===== config.mk =====
export PLATFORM = ihp-sg13g2
export DESIGN_NAME = top_mult_celula_sa
export DESIGN_NICKNAME = d
export VERILOG_FILES = /design/src/rtl/top_mult_pkg.sv /design/src/rtl/mult_celula.sv /design/src/rtl/top_mult_celula_sa.sv
export SDC_FILE = /design/constraint.sdc
export NUM_CORES = 2
export LEC_CHECK = 0
export BUFFER_PORTS_ARGS = -buffer_cell sg13g2_buf_4
export CAP_MARGIN = 30
export CORE_ASPECT_RATIO = 1.4
export CORE_MARGIN = 18
export CORE_UTILIZATION = 45
export DETAILED_ROUTE_END_ITERATION = 7
export GPL_TIMING_DRIVEN = 0
export MAX_ROUTING_LAYER = Metal4
export PLACE_DENSITY = 0.71
export SKIP_CTS_REPAIR_TIMING = 1
export SYNTH_ARGS = -nofsm -noshare
export SYNTH_HDL_FRONTEND = slang
export SYNTH_SLANG_ARGS = --single-unit

===== constraint.sdc =====
create_clock -name clock -period 2.8 [get_ports clock]
set_clock_uncertainty 0.1 [all_clocks]
set_input_delay 0.28 -clock clock [delete_from_list [all_inputs] [get_ports clock]]
set_output_delay 0.28 -clock clock [all_outputs]
set_load 0.05 [all_outputs]

===== src/rtl/top_mult_pkg.sv =====
// Shared types and helpers for the systolic matrix multiplier.
package top_mult_pkg;

  typedef enum logic [1:0] {
    LOAD,
    RUN,
    DONE
  } state_t;

  function automatic int cnt_width(input int size);
    return $clog2(3 * size);
  endfunction

endpackage


===== src/rtl/mult_celula.sv =====
// One multiply-accumulate cell of the systolic grid; passes operands right/down.
// Define TOP_MULT_SAT_EN to make the accumulator saturate instead of wrapping.
module mult_celula
  import top_mult_pkg::*;
#(
  parameter int WIDTH  = 16,
  parameter int WIDTHx = 5
) (
  input  logic              clock,
  input  logic              nreset,
  input  logic              en,
  input  logic [WIDTHx-1:0] a_in,
  input  logic [WIDTHx-1:0] b_in,
  output logic [WIDTHx-1:0] a_out,
  output logic [WIDTHx-1:0] b_out,
  output logic [WIDTH-1:0]  acc
);

  localparam int PW = 2 * WIDTHx;
  // One spare bit so the saturating compare sees the true sum.
  localparam int SW = ((WIDTH > PW) ? WIDTH : PW) + 1;

  logic [PW-1:0]    prod;
  logic [SW-1:0]    sum;
  logic [WIDTH-1:0] acc_next;

  always_comb begin
    prod = PW'(a_in) * PW'(b_in);
    sum  = SW'(acc) + SW'(prod);
`ifdef TOP_MULT_SAT_EN
    acc_next = (sum > SW'({WIDTH{1'b1}})) ? {WIDTH{1'b1}} : sum[WIDTH-1:0];
`else
    acc_next = sum[WIDTH-1:0];
`endif
  end

  always_ff @(posedge clock or negedge nreset) begin
    if (!nreset) begin
      acc   <= '0;
      a_out <= '0;
      b_out <= '0;
    end else if (en) begin
      acc   <= acc_next;
      a_out <= a_in;
      b_out <= b_in;
    end
  end

endmodule


===== src/rtl/top_mult_celula_sa.sv =====
// Output-stationary systolic C = A x B: operand latch, skewed feeders, FSM and MAC grid.
// Optional TOP_MULT_SAT_EN selects saturating accumulators (see mult_celula).
module top_mult_celula_sa
  import top_mult_pkg::*;
#(
  parameter int WIDTH  = 16,
  parameter int WIDTHx = 5,
  parameter int SIZE   = 5
) (
  input  logic                                clock,
  input  logic                                nreset,
  input  logic [SIZE-1:0][SIZE-1:0][WIDTHx-1:0] a_input,
  input  logic [SIZE-1:0][SIZE-1:0][WIDTHx-1:0] b_input,
  output logic [SIZE-1:0][SIZE-1:0][WIDTH-1:0]  output_produc_a_b,
  output logic                                done
);

  localparam int CW = cnt_width(SIZE);
  localparam logic [CW-1:0] CNT_LAST = CW'(3 * SIZE - 3);

  state_t        state_q, state_d;
  logic [CW-1:0] cnt_q, cnt_d;
  logic          en;

  logic [SIZE-1:0][SIZE-1:0][WIDTHx-1:0] a_reg, b_reg;
  logic [SIZE-1:0][WIDTHx-1:0]           left_feed, top_feed;
  logic [SIZE-1:0][SIZE-1:0][WIDTHx-1:0] a_src, b_src, a_pass, b_pass;
  logic [SIZE-1:0][WIDTHx-1:0]           a_edge_unused, b_edge_unused;

  always_ff @(posedge clock or negedge nreset) begin
    if (!nreset) begin
      state_q <= LOAD;
      cnt_q   <= '0;
      a_reg   <= '0;
      b_reg   <= '0;
    end else begin
      state_q <= state_d;
      cnt_q   <= cnt_d;
      if (state_q == LOAD) begin
        a_reg <= a_input;
        b_reg <= b_input;
      end
    end
  end

  always_comb begin
    state_d = state_q;
    cnt_d   = cnt_q;
    case (state_q)
      LOAD: begin
        state_d = RUN;
        cnt_d   = '0;
      end
      RUN: begin
        if (cnt_q == CNT_LAST) state_d = DONE;
        else                   cnt_d   = cnt_q + CW'(1);
      end
      default: begin
        state_d = DONE;
      end
    endcase
  end

  assign en   = (state_q == RUN);
  assign done = (state_q == DONE);

  // Row i / column i sees element k at step t = i + k, giving the diagonal skew.
  always_comb begin
    left_feed = '0;
    top_feed  = '0;
    if (state_q == RUN) begin
      for (int i = 0; i < SIZE; i++) begin
        for (int k = 0; k < SIZE; k++) begin
          if (int'(cnt_q) == i + k) begin
            left_feed[i] = a_reg[i][k];
            top_feed[i]  = b_reg[k][i];
          end
        end
      end
    end
  end

  for (genvar i = 0; i < SIZE; i++) begin : g_row
    assign a_edge_unused[i] = a_pass[i][SIZE-1];
    assign b_edge_unused[i] = b_pass[SIZE-1][i];
    for (genvar j = 0; j < SIZE; j++) begin : g_col
      if (j == 0) begin : g_a_edge
        assign a_src[i][j] = left_feed[i];
      end else begin : g_a_inner
        assign a_src[i][j] = a_pass[i][j-1];
      end
      if (i == 0) begin : g_b_edge
        assign b_src[i][j] = top_feed[j];
      end else begin : g_b_inner
        assign b_src[i][j] = b_pass[i-1][j];
      end

      mult_celula #(
        .WIDTH (WIDTH),
        .WIDTHx(WIDTHx)
      ) u_cell (
        .clock (clock),
        .nreset(nreset),
        .en    (en),
        .a_in  (a_src[i][j]),
        .b_in  (b_src[i][j]),
        .a_out (a_pass[i][j]),
        .b_out (b_pass[i][j]),
        .acc   (output_produc_a_b[i][j])
      );
    end
  end

endmodule


==> impl_metrics.tcl <==
set metrics [dict create \
    die_area_um2 324000 \
    yosysUniqueCellTypes 40 \
    rsz0062_at_grt "true" \
    grt_use_metal4 0.0282 \
    nNetsFinal 11567 \
    firstDrtPassIters 5 \
    grt_use_metal2 0.366 \
    viasPerCell 6.80 \
    mappedNetlistArea_um2 128000 \
    seq_power_share 0.431 \
    ys.flop_type "dfrbpq_1" \
    syn_nets 9481 \
    grt_max_degree 17 \
    leakagePower_nw 8860 \
    final-instance-count-excl-fill 11320 \
    dp_cells 10379 \
    yosysWarnings 1 \
    critPathLaunch "cnt_q[0]" \
    area_growth_pct 27.6 \
    grt_pass1_vias 65010 \
    first_iter_violations 7375 \
    antenna_found_initial 5 \
    vias 76949 \
    layout_commonest_cell "buf_1" \
    p_sw_mw 15.1 \
    tns_ns -85.61 \
    crit_arrival_ns 4.05 \
    wire_per_inst_um 36.2 \
    die_w_um 486 \
    required_ns 2.97 \
    clkTransAtPathRegs_ns 0.03 \
    tapCellCount 0 \
    fmax_mhz 258 \
    p_clk_frac 0.227 \
    rows 166 \
    post-dp-hpwl_um 313000 \
    io_pins 653 \
    synth_area_leaders "dfrbpq_1 (33%), xnor2_1 (11%), nand2_1 (6.4%)" \
    violations "max-fanout violations, negative setup slack" \
    setup_ws_ns -1.08 \
    gp_congestion 0.803 \
    busiest_layer "Metal2" \
    intPower_mw 32.3 \
    start_util 0.453 \
    min_from "g_row[2].g_col[0].u_cell.acc[15]" \
    crit_fanout 8 \
    io_buffers 652 \
    power_frac_comb 0.342 \
    period_share 1.39 \
    tritoncts "built" \
    ant_nets 0 \
    setup.worst_path.start_class "flip-flop" \
    clock_path_buffers 3 \
    fillers 14542 \
    ys_seq_area_frac 0.328 \
    drv_fanout 1 \
    worstSetupEndpointType "flip-flop" \
    avgSynthCellArea_um2 13.8 \
    drive_gt1_frac 0.180 \
    netlist_instances 9229 \
    ys_seq_elements 856 \
    grt_pass1_wl_um 532000 \
    grt_overflow 0 \
    synth_largest_area_cell "dfrbpq_1" \
    die_h_um 666 \
    drc 0 \
    fin_crit_ns 3.88 \
    cts-buffers-inserted 124 \
    critPathKind "flip-flop to flip-flop" \
    clkLatencyLatePin_ns 0.39 \
    cts-root-buf "buf_16" \
    largest_reg_flops 400 \
    tightest_slew_ns 0.597 \
    slew_headroom 0.762 \
    synth.top_cell.area_share 0.328 \
    r2r-start "cnt_q[0]" \
    setup_viol 170 \
    p_per_area_nw_per_um2 291 \
    cap_violations 0 \
    routed_wl_um 410000 \
    clkSinkCount 856 \
    final_cell_mix "buf_1 (1487), nand2_1 (1026), xnor2_1 (948)" \
    status "finished, violations left" \
    grtUsageTotal 0.199 \
    grtUsagemetal3 0.201 \
    maxSlewViolCount 0 \
    hold_viol 0 \
    ctsHtreeMaxLevel 4 \
    coreArea_um2 282000 \
    ir_worst_vdd_mv 11.2 \
    switching_share 0.319 \
    hp-class "flip-flop to flip-flop" \
]
path summary, 6_finish.rpt:
path,cells past startpoint,end,slack [ns]
max in group asynchronous,8,g_row[2].g_col[4].u_cell.acc[10],0.61
min in group asynchronous,4,g_row[2].g_col[0].u_cell.acc[7],0.80
worst max register to register,27,g_row[0].g_col[1].u_cell.acc[15],-1.08
worst max-delay path,27,g_row[0].g_col[1].u_cell.acc[15],-1.08
worst min-delay path,1,g_row[2].g_col[0].u_cell.acc[15],0.17
worst min register to register,1,g_row[2].g_col[0].u_cell.acc[15],0.17
cells in the mapped netlist, types with 2 or more instances:
| cell type | number |
|---|---|
| xnor2_1 | 948 |
| or4_1 | 4 |
| buf_4 | 53 |
| mux2_1 | 434 |
| nor2b_2 | 4 |
| and4_1 | 22 |
| and2_1 | 268 |
| nand2_1 | 1128 |
| buf_8 | 32 |
| nor2_2 | 4 |
| nand4_1 | 95 |
| nor2_1 | 480 |
| or2_1 | 131 |
| nand3_1 | 368 |
| a21oi_1 | 542 |
| nand2b_1 | 177 |
| nor4_2 | 2 |
| dfrbpq_1 | 856 |
| o21ai_1 | 853 |
| nor2b_1 | 100 |
| mux4_1 | 16 |
| and3_2 | 2 |
| a21o_1 | 214 |
| a21oi_2 | 15 |
| buf_2 | 233 |
| nor4_1 | 27 |
| a22oi_1 | 170 |
| and3_1 | 64 |
| nand2_2 | 7 |
| inv_1 | 270 |
| or3_1 | 40 |
| nand3b_1 | 56 |
| xor2_1 | 363 |
| nor3_1 | 137 |
| buf_16 | 8 |
| a221oi_1 | 138 |
| buf_1 | 965 |
power groups by stage:
stage	combinational, mW	sequential (mW)	clock, mW
2_1_floorplan	7.07	23.3	0
3_3_place_gp	14.7	20.9	0
3_5_place_dp	15.1	20.5	0
4_1_cts	15.2	20.4	10.7
5_1_grt	17.3	20.6	11.2
6_report	16.2	20.4	10.8
worst max-delay path: stages (launching register included):
cell,delay (ns)
dfrbpq_2,0.21
buf_16,0.08
buf_16,0.07
buf_16,0.06
buf_16,0.07
buf_1,0.14
mux2_1,0.20
and3_1,0.12
buf_2,0.11
nor3_1,0.12
buf_4,0.18
buf_4,0.16
xnor2_1,0.11
nand4_1,0.13
buf_1,0.13
nor3_1,0.12
o21ai_1,0.18
or3_1,0.24
a221oi_1,0.21
a221oi_1,0.09
a21oi_2,0.11
o21ai_1,0.16
and3_1,0.14
buf_8,0.08
or3_1,0.12
buf_2,0.09
nor4_2,0.11
xor2_1,0.12
logic make-up after synthesis:
group,share of synthesized area
simple gates,0.207
mux,0.0664
buf+inv,0.0977
flops,0.328
compound gates,0.152
xor+xnor,0.149
metrics by stage:
| stage | setup slack (ns) | util | hold WS [ns] | cell area, µm² | total power, mW |
|---|---|---|---|---|---|
| final | -1.08 | 0.578 | 0.172 | 163000 | 47.4 |
| after global routing | -1.24 | 0.578 | 0.186 | 163000 | 49.1 |
| after CTS | -5.13 | 0.522 | -0.182 | 147000 | 46.3 |
| after detailed placement | -5.14 | 0.501 | 0.174 | 141000 | 35.7 |
| after global placement | -4.24 | 0.488 | 0.171 | 138000 | 35.6 |
| after floorplan | -0.162 | - | 0.163 | 128000 | 30.4 |
routing by layer:
metal / part of all wire / routed length, µm
Metal2: 0.49 / 201000
Metal5: 0 / 0
Metal4: 0.13 / 55100
Metal3: 0.37 / 154000
cell type report:
type	instances	area [µm²]	area share
flip-flops and latches	856	42000	0.258
multi-input cells	6811	74800	0.459
repair buffers	2066	26400	0.162
plain buffers	1185	12400	0.0760
diodes	2	10.9	0.0000668
clock buffers	129	5850	0.0359
inverters	271	1500	0.00923
Power figures use the tool's default switching activity.
